===== config.mk =====
export PLATFORM = asap7
export DESIGN_NAME = e15_run_controller
export DESIGN_NICKNAME = d
export VERILOG_FILES = /design/src/rtl/e15_run_controller.sv
export SDC_FILE = /design/constraint.sdc
export NUM_CORES = 1
export LEC_CHECK = 0
export CAP_MARGIN = 20
export CORE_ASPECT_RATIO = 2
export CORE_UTILIZATION = 55
export CORNER = TC
export CTS_CLUSTER_DIAMETER = 5
export DETAILED_ROUTE_END_ITERATION = 7
export DONT_BUFFER_PORTS = 1
export PLACE_DENSITY_LB_ADDON = 0.15
export SETUP_SLACK_MARGIN = 2.0
export SLEW_MARGIN = 20
export SYNTH_ARGS = -nofsm -noshare
export SYNTH_HDL_FRONTEND = slang
export SYNTH_SLANG_ARGS = --single-unit

===== constraint.sdc =====
# times in ps, capacitances in fF
create_clock -name clk -period 480 [get_ports clk]
set_input_delay 48 -clock clk [delete_from_list [all_inputs] [get_ports clk]]
set_output_delay 48 -clock clk [all_outputs]
set_load 0.5 [all_outputs]

===== src/rtl/e15_run_controller.sv =====
// E15 run controller: 16x12 instruction store with a valid/ready loader,
// a free-run/step sequencer and halt/timeout detection.
// Optional breakpoint support is enabled by defining E15_BREAKPOINT_EN.
module e15_run_controller #(
  parameter int unsigned CNT_W      = 8,
  parameter int unsigned MAX_CYCLES = 255
) (
  input  logic             clk,
  input  logic             rst_n,
  input  logic             load_valid,
  output logic             load_ready,
  input  logic [11:0]      load_data,
  input  logic             load_last,
  input  logic             start,
  input  logic             step,
  input  logic             stop,
  input  logic [3:0]       core_pc,
  output logic [11:0]      core_instr,
  output logic             core_en,
  output logic             core_clr,
  output logic [2:0]       state,
  output logic             prog_loaded,
  output logic             timeout,
  output logic [CNT_W-1:0] instr_count
`ifdef E15_BREAKPOINT_EN
  ,
  input  logic             bp_valid,
  input  logic [3:0]       bp_addr,
  output logic             bp_hit
`endif
);

  typedef enum logic [2:0] {
    S_IDLE  = 3'd0,
    S_LOAD  = 3'd1,
    S_CLR   = 3'd2,
    S_RUN   = 3'd3,
    S_PAUSE = 3'd4,
    S_DONE  = 3'd5
  } state_t;

  state_t           state_q, state_d;
  logic [3:0]       wr_ptr_q, wr_ptr_d;
  logic             load_ready_q, load_ready_d;
  logic             prog_loaded_q, prog_loaded_d;
  logic             timeout_q, timeout_d;
  logic [CNT_W-1:0] count_q, count_d;
  logic [11:0]      mem_q [16];

  logic             load_fire;
  logic             halt;
  logic             timeout_hit;
  logic [3:0]       wr_addr;

`ifdef E15_BREAKPOINT_EN
  logic bp_hit_q, bp_hit_d;
  logic bp_match;
  assign bp_match = bp_valid && (core_pc == bp_addr);
  assign bp_hit   = bp_hit_q;
`endif

  assign load_fire   = load_valid && load_ready_q;
  assign wr_addr     = (state_q == S_IDLE) ? 4'd0 : wr_ptr_q;
  assign core_instr  = mem_q[core_pc];
  assign halt        = (core_instr[11:8] == 4'b0000) && (core_instr[3:0] == 4'b0000);
  assign timeout_hit = (MAX_CYCLES != 0) && (count_q >= CNT_W'(MAX_CYCLES));

  assign load_ready  = load_ready_q;
  assign prog_loaded = prog_loaded_q;
  assign timeout     = timeout_q;
  assign instr_count = count_q;
  assign state       = state_q;

  // Next-state, loader bookkeeping and core strobes.
  // load_ready is registered so it rises one cycle after entering IDLE; once a
  // program completes it stays low until a DONE -> IDLE return re-opens loading.
  always_comb begin
    state_d       = state_q;
    wr_ptr_d      = wr_ptr_q;
    load_ready_d  = 1'b0;
    prog_loaded_d = prog_loaded_q;
    timeout_d     = timeout_q;
    count_d       = count_q;
    core_en       = 1'b0;
    core_clr      = 1'b0;
`ifdef E15_BREAKPOINT_EN
    bp_hit_d      = bp_hit_q;
`endif
    case (state_q)
      S_IDLE: begin
        load_ready_d = load_ready_q;
        if (load_fire) begin
          wr_ptr_d = 4'd1;
          if (load_last) begin
            prog_loaded_d = 1'b1;
            load_ready_d  = 1'b0;
          end else begin
            prog_loaded_d = 1'b0;
            load_ready_d  = 1'b1;
            state_d       = S_LOAD;
          end
        end else if (start && prog_loaded_q) begin
          load_ready_d = 1'b0;
          state_d      = S_CLR;
        end else if (!prog_loaded_q) begin
          load_ready_d = 1'b1;
        end
      end
      S_LOAD: begin
        load_ready_d = 1'b1;
        if (load_fire) begin
          wr_ptr_d = wr_ptr_q + 4'd1;
          if (load_last || (wr_ptr_q == 4'hF)) begin
            prog_loaded_d = 1'b1;
            load_ready_d  = 1'b0;
            state_d       = S_IDLE;
          end
        end
      end
      S_CLR: begin
        core_clr  = 1'b1;
        count_d   = '0;
        timeout_d = 1'b0;
`ifdef E15_BREAKPOINT_EN
        bp_hit_d  = 1'b0;
`endif
        state_d   = S_RUN;
      end
      S_RUN: begin
        if (halt) begin
          state_d = S_DONE;
        end else if (timeout_hit) begin
          timeout_d = 1'b1;
          state_d   = S_DONE;
`ifdef E15_BREAKPOINT_EN
        end else if (bp_match) begin
          bp_hit_d = 1'b1;
          state_d  = S_PAUSE;
`endif
        end else if (stop) begin
          state_d = S_PAUSE;
        end else begin
          core_en = 1'b1;
        end
      end
      S_PAUSE: begin
        if (stop) begin
          state_d = S_PAUSE;
        end else if (step) begin
`ifdef E15_BREAKPOINT_EN
          bp_hit_d = 1'b0;
`endif
          if (halt) state_d = S_DONE;
          else      core_en = 1'b1;
        end else if (start) begin
`ifdef E15_BREAKPOINT_EN
          bp_hit_d = 1'b0;
`endif
          state_d = S_CLR;
        end
      end
      S_DONE: begin
        if (start) begin
          state_d = S_CLR;
        end else if (load_valid) begin
          load_ready_d = 1'b1;
          state_d      = S_IDLE;
        end
      end
      default: state_d = S_IDLE;
    endcase
    if (core_en && (count_q != '1)) count_d = count_q + CNT_W'(1);
  end

  // Control state registers.
  always_ff @(posedge clk or negedge rst_n) begin
    if (!rst_n) begin
      state_q       <= S_IDLE;
      wr_ptr_q      <= '0;
      load_ready_q  <= 1'b0;
      prog_loaded_q <= 1'b0;
      timeout_q     <= 1'b0;
      count_q       <= '0;
    end else begin
      state_q       <= state_d;
      wr_ptr_q      <= wr_ptr_d;
      load_ready_q  <= load_ready_d;
      prog_loaded_q <= prog_loaded_d;
      timeout_q     <= timeout_d;
      count_q       <= count_d;
    end
  end

`ifdef E15_BREAKPOINT_EN
  // Breakpoint flag register.
  always_ff @(posedge clk or negedge rst_n) begin
    if (!rst_n) bp_hit_q <= 1'b0;
    else        bp_hit_q <= bp_hit_d;
  end
`endif

  // Instruction store: the first word of a new program blanks every entry so
  // short programs fall through to 12'h000 (halt).
  always_ff @(posedge clk) begin
    if (load_fire) begin
      if (state_q == S_IDLE) begin
        for (int unsigned i = 0; i < 16; i++) mem_q[i[3:0]] <= '0;
      end
      mem_q[wr_addr] <= load_data;
    end
  end

endmodule


==> results of run 1 <==
==> flip-flops by register name, summed over array words and instances, names as in the netlist <==
name / flops
wr_ptr_q: 4
timeout: 1
mem_q: 192
prog_loaded: 1
load_ready: 1
state: 3
instr_count: 8
==> worst max-delay path: stages, from the launching register on <==
cell and delay [ps]:
DFFASRHQNx1 73, OR3x1 44, OR2x2 35, OR3x1 40
OR3x1 42, AO22x1 34, AND2x2 23, AND2x4 21
==> final timing paths <==
check	to	slack (ps)	from
worst max register to register	instr_count[5]	89	instr_count[0]
worst min register to register	timeout	61	timeout
worst max-delay path	core_en	32	instr_count[0]
worst min-delay path	state[1]	6	stop
max in group asynchronous	wr_ptr_q[2]	432	rst_n
min in group asynchronous	instr_count[4]	14	rst_n
==> per-stage QoR <==
stage,instance area [sq um],hold slack [ps],setup slack [ps]
global placement,154.9,27.20,94.18
detailed placement,154.9,27.21,91.27
CTS,164.3,1.286,31.71
floorplan,156.7,26.84,123.8
global route,164.3,0.4985,19.31
finish,164.3,5.651,32.19
==> routing by layer <==
layer / vias up / share of wire (%) / routed length, microns / track usage, %
M2: 5833 / 36 / 1136 / 23.09
M3: 498 / 54 / 1736 / 24.65
M1: 4089 / - / - / -
M7: - / 0 / 0 / 0
M5: 0 / 1.5 / 49 / 1.896
M4: 49 / 8.5 / 272 / 2.174
M6: 0 / 0 / 0 / 0
==> power by group <==
part	internal, mW	switching, mW
registers	0.946	0.169
clock network	0.272	0.231
logic	0.493	0.319
==> cell families (layout without fill, tap and decap cells) <==
logic type | Yosys count | count (layout) | share of synthesized area, %
DFF | 210 | 210 | 40.28
other | 1 | 18 | 0.02805
AOI/OAI and AO/OA | 511 | 511 | 34.90
and+or+nand+nor | 271 | 271 | 15.69
buffers and inverters | 222 | 186 | 9.098
==> placed cells by master, fill, tap and decap left out, types with 3 or more instances in the layout <==
cell         Yosys  final
BUFx6f          11      6
BUFx16f          0     16
AOI22x1         16     16
NAND2x1         46     46
OR4x1           10     10
AO32x1           4      4
BUFx2           95     23
AOI21x1          4      4
TIEHIx1          1     18
AO221x1          4      4
OAI21x1        139    139
INVx3            0      4
OR2x2           11     11
INVx4            3      4
DFFHQNx1       192    192
INVx1          104    104
NOR2x1          15     15
AND3x1          27     27
OA21x2         158    158
BUFx3            7     16
AND2x2          77     77
OR5x1            5      5
OR3x1           70     70
AO21x1         135    135
AND5x1           3      3
OA211x2         29     29
BUFx8            0      3
DFFASRHQNx1     18     18
AND2x4           4      4
AO22x1          18     18
==> layout make-up <==
cell class / instances / share of cell area, %
clock buffers: 20 / 3.513
clock inverters: 13 / 1.233
inverters: 107 / 2.928
multi-input cells: 782 / 48.01
flip-flops and latches: 210 / 38.22
well taps: 174 / 3.088
tie cells: 18 / 0.4791
repair buffers: 46 / 2.529
==> flow_metrics.py, run 1 <==
metrics = {
    "clock_network": {
        "htreeDepth": 1,
        "clock-sinks": 210,
        "cts-root-buf": "BUFx8",
        "clock_latency_ps": 87,
        "cts_buffers": 19,
        "cts_setup_buffers": 0,
        "cts_tree": "built",
        "clock_path_buffers": 3,
        "cts.clk_slew.worst_paths_ps": 16,
        "cts_resized": 0,
        "hold_buffers": 23,
    },
    "yosys": {
        "netlist_instances": 1215,
        "async_reset_ff_share_pct": 8.571,
        "yosysSeqAreaShare_pct": 40.28,
        "yosysMostFrequentCell": "DFFHQNx1",
        "ys.flop_type": "DFFHQNx1",
        "synth.avg_cell_area_sq_um": 0.1283,
        "synth_area_sq_um": 155.9,
        "synth_area_leader_cell": "DFFHQNx1",
        "synthTopCellsByArea": "DFFHQNx1, OAI21x1, OA21x2",
        "ys_seq_elements": 210,
        "synth_common_cells": "DFFHQNx1, OA21x2, OAI21x1",
        "synth_top_area_share_pct": 35.90,
        "synth_cell_types": 34,
        "ys_warn_count": 1,
    },
    "min_path": {
        "hold_path_class": "primary input to flip-flop",
        "hold_depth": 3,
    },
    "drt": {
        "wl_microns": 3194,
        "first_pass_iters": 4,
        "viasPerCell": 7.642,
        "ant_nets": 0,
        "drt_iter0_markers": 189,
        "via_count": 10470,
        "post_drt_wl_per_cell_microns": 2.331,
        "drc": 0,
    },
    "critical_path": {
        "cp_max_fo": 5,
        "worstPathRequired_ps": 432,
        "crit_path_start_kind": "flip-flop",
        "rr_worst_depth": 9,
        "path_class": "flip-flop to output port",
        "endpoint_kind": "output port",
        "critPathArrivalTime_ps": 400,
    },
    "floorplan": {
        "fp-row-count": 87,
        "die_h_microns": 25.81,
        "io_pins": 51,
        "die_area_sq_um": 358.9,
        "fp.dieW_microns": 13.91,
        "core_sq_um": 279.1,
        "start_util_pct": 55.88,
    },
    "job": {
        "drv_cap": 0,
    },
    "timing": {
        "setup_violations": 0,
        "rsz0062_at_grt": "false",
        "timing.final.crit_period_ps": 447.8,
        "hold_viol_final": 0,
        "skew_ps": 7.765,
        "setup_tns_ps": 0,
        "finalCritPeriodShare_pct": 93.29,
        "relSlewSlack_pct": 58.89,
        "report.final.slew_viol_count": 0,
        "fmax_ghz": 2.233,
        "max_slew.worst_pin.slew_ps": 131.5,
    },
    "layout": {
        "diodes": 0,
        "num-fill-cells": 1516,
        "area_delta_synth_final_pct": 5.386,
        "drive_gt1_share_pct": 30.43,
        "multi_input_area_sq_um": 78.89,
        "final_util_pct": 58.89,
        "fin_cells": 1370,
        "ff_latch_area_sq_um": 62.81,
        "nets": 1207,
    },
    "place": {
        "dpl.cell_count": 1314,
        "post-dp-hpwl_microns": 2076,
        "gp_congestion": 0.5659,
        "port_buffers": 0,
    },
    "power_and_ir_drop": {
        "power_mw": 2.431,
        "peakVddDrop_v": 0.003781,
        "powerDensity_mw_per_mm2": 14790,
        "power_leakage_nw": 147.0,
    },
    "grt": {
        "grt_pass1_vias": 9561,
        "grt.total_usage_pct": 10.78,
        "grt_pass1_wl_microns": 4981,
        "grt_overflow": 0,
        "grt_max_degree": 118,
    },
    "outcome": {
        "status": "finished clean",
    },
}
No activity file was read; power rests on OpenSTA's default activity.
==> run 2, diff against run 1 <==
==> constraint.sdc (replaced) <==
# times in ps, capacitances in fF
create_clock -name clk -period 500 [get_ports clk]
set_input_delay 50 -clock clk [delete_from_list [all_inputs] [get_ports clk]]
set_output_delay 50 -clock clk [all_outputs]
set_load 0.5 [all_outputs]
==> run 2 against run 1 <==
Against the previous run: register-to-register slack improved by 14 ps; sequential share of layout area fell by 0.075 points; cell area is 0.20% higher; sequential cell count did not move; clock-buffer cell count rose by 6; combinational power decreased by 4.3%; largest power group unchanged.
==> flow_metrics.py, run 2 (synthesized netlist as in run 1, its figures left out) <==
metrics = {
    "outcome": {
        "status": "finished clean",
    },
    "layout": {
        "area_delta_synth_final_pct": 5.592,
        "nets": 1202,
        "largest_reg_flops": 192,
        "ff_latch_area_sq_um": 62.81,
        "multi_input_area_sq_um": 78.89,
        "final_common_cell": "DFFHQNx1",
        "final_util_pct": 59.00,
        "fin_area_sq_um": 164.7,
        "num-fill-cells": 1469,
        "drive_gt1_share_pct": 30.14,
        "diodes": 0,
        "most-common-layout-cells": "DFFHQNx1, OA21x2, OAI21x1",
        "largest_register": "mem_q",
    },
    "critical_path": {
        "r2r-end": "mem_q[1][6]",
        "cp_max_fo": 5,
        "critPathBufInv": 0,
        "path_class": "flip-flop to output port",
        "worstPathRequired_ps": 450,
        "reg2reg_from": "state[0]",
        "rr_worst_depth": 6,
        "endpoint_kind": "output port",
        "ff2ff_setup_slack_ps": 103,
        "crit_chain": "OR3x1, OR2x2, OR3x1, OR3x1, AO22x1, AND2x2, AND2x4",
        "cpMostUsedCell": "OR3x1",
        "critical_path.max_stage_delay_ps": 73,
        "critPathArrivalTime_ps": 400,
        "cp_top_family": "simple AND/OR/NAND/NOR gates",
        "slowest_stage": "DFFASRHQNx1",
        "crit_path_start_kind": "flip-flop",
    },
    "floorplan": {
        "die_h_microns": 25.81,
        "core_sq_um": 279.1,
        "fp.dieW_microns": 13.91,
        "io_pins": 51,
        "start_util_pct": 55.88,
        "fp-row-count": 87,
        "die_area_sq_um": 358.9,
    },
    "timing": {
        "timing.final.crit_period_ps": 449.5,
        "max_slew.worst_pin.slew_ps": 212.1,
        "setup_tns_ps": 0,
        "setup_violations": 0,
        "report.final.slew_viol_count": 0,
        "finalCritPeriodShare_pct": 89.90,
        "skew_ps": 7.953,
        "rsz0062_at_grt": "false",
        "relSlewSlack_pct": 33.73,
        "fmax_ghz": 2.225,
        "hold_viol_final": 0,
    },
    "clock_network": {
        "cts_tree": "built",
        "clock_latency_ps": 87,
        "htreeDepth": 1,
        "cts_buffers": 19,
        "cts_setup_buffers": 0,
        "clock-sinks": 210,
        "clock_path_buffers": 3,
        "cts-root-buf": "BUFx8",
        "cts.clk_slew.worst_paths_ps": 13,
    },
    "drt": {
        "wl_m2_microns": 1179,
        "post_drt_wl_per_cell_microns": 2.384,
        "ant_nets": 0,
        "via_count": 10470,
        "wl_m3_microns": 1759,
        "drc": 0,
        "wl_m4_microns": 251,
        "wl_microns": 3254,
        "viasPerCell": 7.670,
        "drt_iter0_markers": 206,
        "first_pass_iters": 4,
    },
    "min_path": {
        "hold_path_class": "primary input to flip-flop",
        "whs_endpoint": "prog_loaded",
        "hold_depth": 4,
        "hp-start": "load_last",
    },
    "power_and_ir_drop": {
        "power_leakage_nw": 146.9,
        "peakVddDrop_v": 0.003566,
        "powerDensity_mw_per_mm2": 14410,
    },
    "grt": {
        "grt.total_usage_pct": 10.91,
        "grt_overflow": 0,
        "grt_max_degree": 118,
        "grt_pass1_wl_microns": 5046,
        "grt_pass1_vias": 9476,
    },
    "place": {
        "gp_congestion": 0.5628,
        "port_buffers": 0,
        "place_area_sq_um": 154.4,
        "post-dp-hpwl_microns": 2075,
    },
    "job": {
        "drv_cap": 0,
    },
}
-- run 2: changes by cell type in the layout (fill, tap and decap cells not counted), sizes merged --
| cell | change |
|---|---|
| INV | -7 |
| CKINVDC | +1 |
| BUF | +1 |
-- run 2: worst max-delay path by stage --
stage | slack, ps | start | endpoint | cells after the start
after floorplan | 144 | instr_count[0] | instr_count[1] | 9
after global placement | 100 | core_pc[0] | state[2] | 9
after detailed placement | 93 | core_pc[0] | instr_count[1] | 9
after CTS | 51 | instr_count[0] | core_en | 7
after global routing | 40 | instr_count[0] | core_en | 7
final | 51 | instr_count[0] | core_en | 7
-- run 2: where the power goes --
part	internal [mW]	switching, mW
Clock	0.309	0.214
Sequential	0.909	0.165
Combinational	0.472	0.305
Total	1.69	0.684
-- run 2: final cells by class --
type | count | area share [%]
flip-flops and latches | 210 | 38.15
inverters | 107 | 2.922
clock buffers | 26 | 4.321
clock inverters | 7 | 0.9918
tie cells | 18 | 0.4782
well taps | 174 | 3.082
repair buffers | 41 | 2.143
multi-input cells | 782 | 47.91
-- run 2: timing repair --
item                                   4_1_cts  5_1_grt
gates resized for setup                      0        0
endpoints found under the hold margin      212        0
hold buffers                                20        0
-- run 2: worst min-delay path, stage by stage --
cell	delay, ps
BUFx2	16
INVx1	9
BUFx2	18
AOI21x1	9
-- run 2: through the flow --
stage	power (mW)	setup slack, ps	hold WS (ps)	std cells
2_1_floorplan	1.803	143.8	28.84	1232
5_1_grt	2.444	40.03	1.463	1365
3_3_place_gp	1.845	99.82	29.20	1312
3_5_place_dp	1.854	93.24	29.20	1312
4_1_cts	2.378	51.37	0.7346	1365
6_report	2.373	50.50	3.349	1365
-- run 2: metal layers --
layer  global-route usage [%]  part of all wire, %  up-vias
M1                          -                    -     4079
M2                      23.33                   36     5871
M3                      24.80                   54      468
M4                      2.252                  7.7       52
M5                      2.131                  1.9        0
M6                          0                    0        0
M7                          0                    0        -
==> run 3, diff against run 2 <==
--- a/config.mk
+++ b/config.mk
@@ -6,12 +6,15 @@
 export NUM_CORES = 1
 export LEC_CHECK = 0
 export CAP_MARGIN = 20
+export CELL_PAD_IN_SITES_DETAIL_PLACEMENT = 2
+export CELL_PAD_IN_SITES_GLOBAL_PLACEMENT = 2
 export CORE_ASPECT_RATIO = 2
-export CORE_UTILIZATION = 55
+export CORE_UTILIZATION = 43
 export CORNER = TC
 export CTS_CLUSTER_DIAMETER = 5
 export DETAILED_ROUTE_END_ITERATION = 7
 export DONT_BUFFER_PORTS = 1
+export MAX_ROUTING_LAYER = M5
 export PLACE_DENSITY_LB_ADDON = 0.15
 export SETUP_SLACK_MARGIN = 2.0
 export SLEW_MARGIN = 20
==> run 3 against run 2 <==
Against the previous run: via count shrank 0.85%; clock skew grew 1.8 ps; sequential share of layout area decreased by 0.64 points; sequential power barely moved; utilization is 12 points lower; critical path type unchanged; largest power group unchanged.
==> flow_metrics.py, run 3 (synthesized netlist as in run 1, its figures left out) <==
metrics = {
    "outcome": {
        "status": "finished clean",
    },
    "place": {
        "dpl.cell_count": 1337,
        "place_area_sq_um": 155.4,
        "port_buffers": 0,
        "gp_congestion": 0.5857,
        "post-dp-hpwl_microns": 2402,
    },
    "drt": {
        "viasPerCell": 7.420,
        "ant_nets": 0,
        "wl_m3_microns": 2062,
        "first_pass_iters": 4,
        "post_drt_wl_per_cell_microns": 2.640,
        "drt_iter0_markers": 193,
        "via_count": 10380,
        "drc": 0,
        "wl_m4_microns": 189,
        "wl_m2_microns": 1387,
        "wl_microns": 3694,
    },
    "layout": {
        "area_delta_synth_final_pct": 7.396,
        "most-common-layout-cells": "DFFHQNx1, OA21x2, OAI21x1",
        "largest_reg_flops": 192,
        "final_common_cell": "DFFHQNx1",
        "largest_register": "mem_q",
        "nets": 1209,
        "drive_gt1_share_pct": 30.72,
        "diodes": 0,
        "num-fill-cells": 2212,
        "fin_cells": 1399,
        "fin_area_sq_um": 167.5,
    },
    "floorplan": {
        "die_h_microns": 28.93,
        "die_area_sq_um": 447.4,
        "io_pins": 51,
        "fp.dieW_microns": 15.47,
        "fp-row-count": 99,
        "core_sq_um": 358.0,
        "start_util_pct": 43.56,
    },
    "timing": {
        "finalCritPeriodShare_pct": 91.21,
        "timing.final.crit_period_ps": 456.0,
        "max_slew.worst_pin.slew_ps": 217.5,
        "report.final.slew_viol_count": 0,
        "setup_tns_ps": 0,
        "hold_viol_final": 0,
        "rsz0062_at_grt": "false",
        "relSlewSlack_pct": 32.04,
        "setup_violations": 0,
        "skew_ps": 9.727,
        "fmax_ghz": 2.193,
    },
    "critical_path": {
        "critical_path.max_stage_delay_ps": 72,
        "cpMostUsedCell": "OR3x1",
        "crit_path_start_kind": "flip-flop",
        "endpoint_kind": "output port",
        "slowest_stage": "DFFASRHQNx1",
        "crit_chain": "OR3x1, OR2x2, OR3x1, OR3x1, AO22x1, AND2x2, AND2x4",
        "cp_max_fo": 5,
        "critPathBufInv": 0,
        "critPathArrivalTime_ps": 406,
        "path_class": "flip-flop to output port",
        "worstPathRequired_ps": 450,
        "cp_top_family": "simple AND/OR/NAND/NOR gates",
    },
    "power_and_ir_drop": {
        "p_clk_share_pct": 23.8,
        "power_mw": 2.440,
        "power_leakage_nw": 149.7,
        "switchingPower_mw": 0.7174,
        "internal_power_mw": 1.722,
        "p_seq_share_pct": 44.0,
        "powerDensity_mw_per_mm2": 14570,
        "peakVddDrop_v": 0.004021,
        "p_sw_share_pct": 29.40,
        "combPwrFrac_pct": 32.2,
    },
    "clock_network": {
        "clock-sinks": 210,
        "cts.clk_slew.worst_paths_ps": 14,
        "cts_resized": 0,
        "cts_buffers": 21,
        "cts_tree": "built",
        "clock_latency_ps": 91,
        "cts-root-buf": "BUFx8",
        "htreeDepth": 1,
        "clock_path_buffers": 3,
    },
    "job": {
        "drv_cap": 0,
    },
    "grt": {
        "grt.total_usage_pct": 12.86,
        "grt_pass1_wl_microns": 5653,
        "grt_max_degree": 118,
        "grt_overflow": 0,
        "grt_pass1_vias": 10430,
    },
    "min_path": {
        "hold_path_class": "primary input to flip-flop",
    },
}
run 3: final cells by class:
type                    instances  area [sq um]  area share [%]
flip-flops and latches        210         62.81           37.51
clock inverters                12         2.697           1.611
clock buffers                  26         7.611           4.545
repair buffers                 46         4.082           2.438
inverters                     107         4.811           2.873
tie cells                      18        0.7873          0.4701
well taps                     198         5.774           3.448
multi-input cells             782         78.89           47.11
run 3: what timing repair did:
item / CTS / global route
hold buffers: 24 / 0
hold endpoints to repair: 213 / 0
setup buffers: 0 / 0
endpoints found under the setup margin: 0 / 0
run 3: worst register-to-register path: stages (launching register included):
cell,delay [ps]
DFFASRHQNx1,72
OR3x1,45
OR2x2,35
OR3x1,42
OR3x1,43
AO22x1,33
AND3x1,27
AND2x4,30
NOR2x2,17
AO221x1,29
run 3: worst paths after layout:
check / start / slack [ps] / endpoint / cells after the start
setup / recovery: instr_count[0] / 44 / core_en / 7
hold / removal: load_valid / 7 / state[1] / 3
setup reg to reg: instr_count[0] / 106 / instr_count[5] / 9
hold reg to reg: timeout / 60 / timeout / 1
max in group asynchronous: rst_n / 452 / wr_ptr_q[0] / 4
min in group asynchronous: rst_n / 14 / instr_count[4] / 4
run 3: per-stage QoR:
stage / setup WS (ps) / util (%) / hold slack, ps
2_1_floorplan: 143.8 / - / 28.84
3_3_place_gp: 97.80 / 43.41 / 29.35
3_5_place_dp: 86.20 / 43.41 / 29.25
4_1_cts: 36.53 / 46.78 / 3.541
5_1_grt: 27.30 / 46.78 / 2.843
6_report: 43.96 / 46.78 / 7.091
run 3: power by group through the flow:
stage	combinational, mW	clock, mW	sequential [mW]
2_1_floorplan	0.740	0	1.06
3_3_place_gp	0.759	0	1.09
3_5_place_dp	0.772	0	1.09
4_1_cts	0.790	0.587	1.08
5_1_grt	0.826	0.603	1.09
6_report	0.785	0.581	1.07
run 3: layer usage:
| metal | GRT usage [%] | share of wire [%] |
|---|---|---|
| M7 | - | 0 |
| M6 | - | 0 |
| M5 | 1.550 | 1.5 |
| M2 | 20.21 | 38 |
| M3 | 23.54 | 56 |
| M4 | 1.854 | 5.1 |
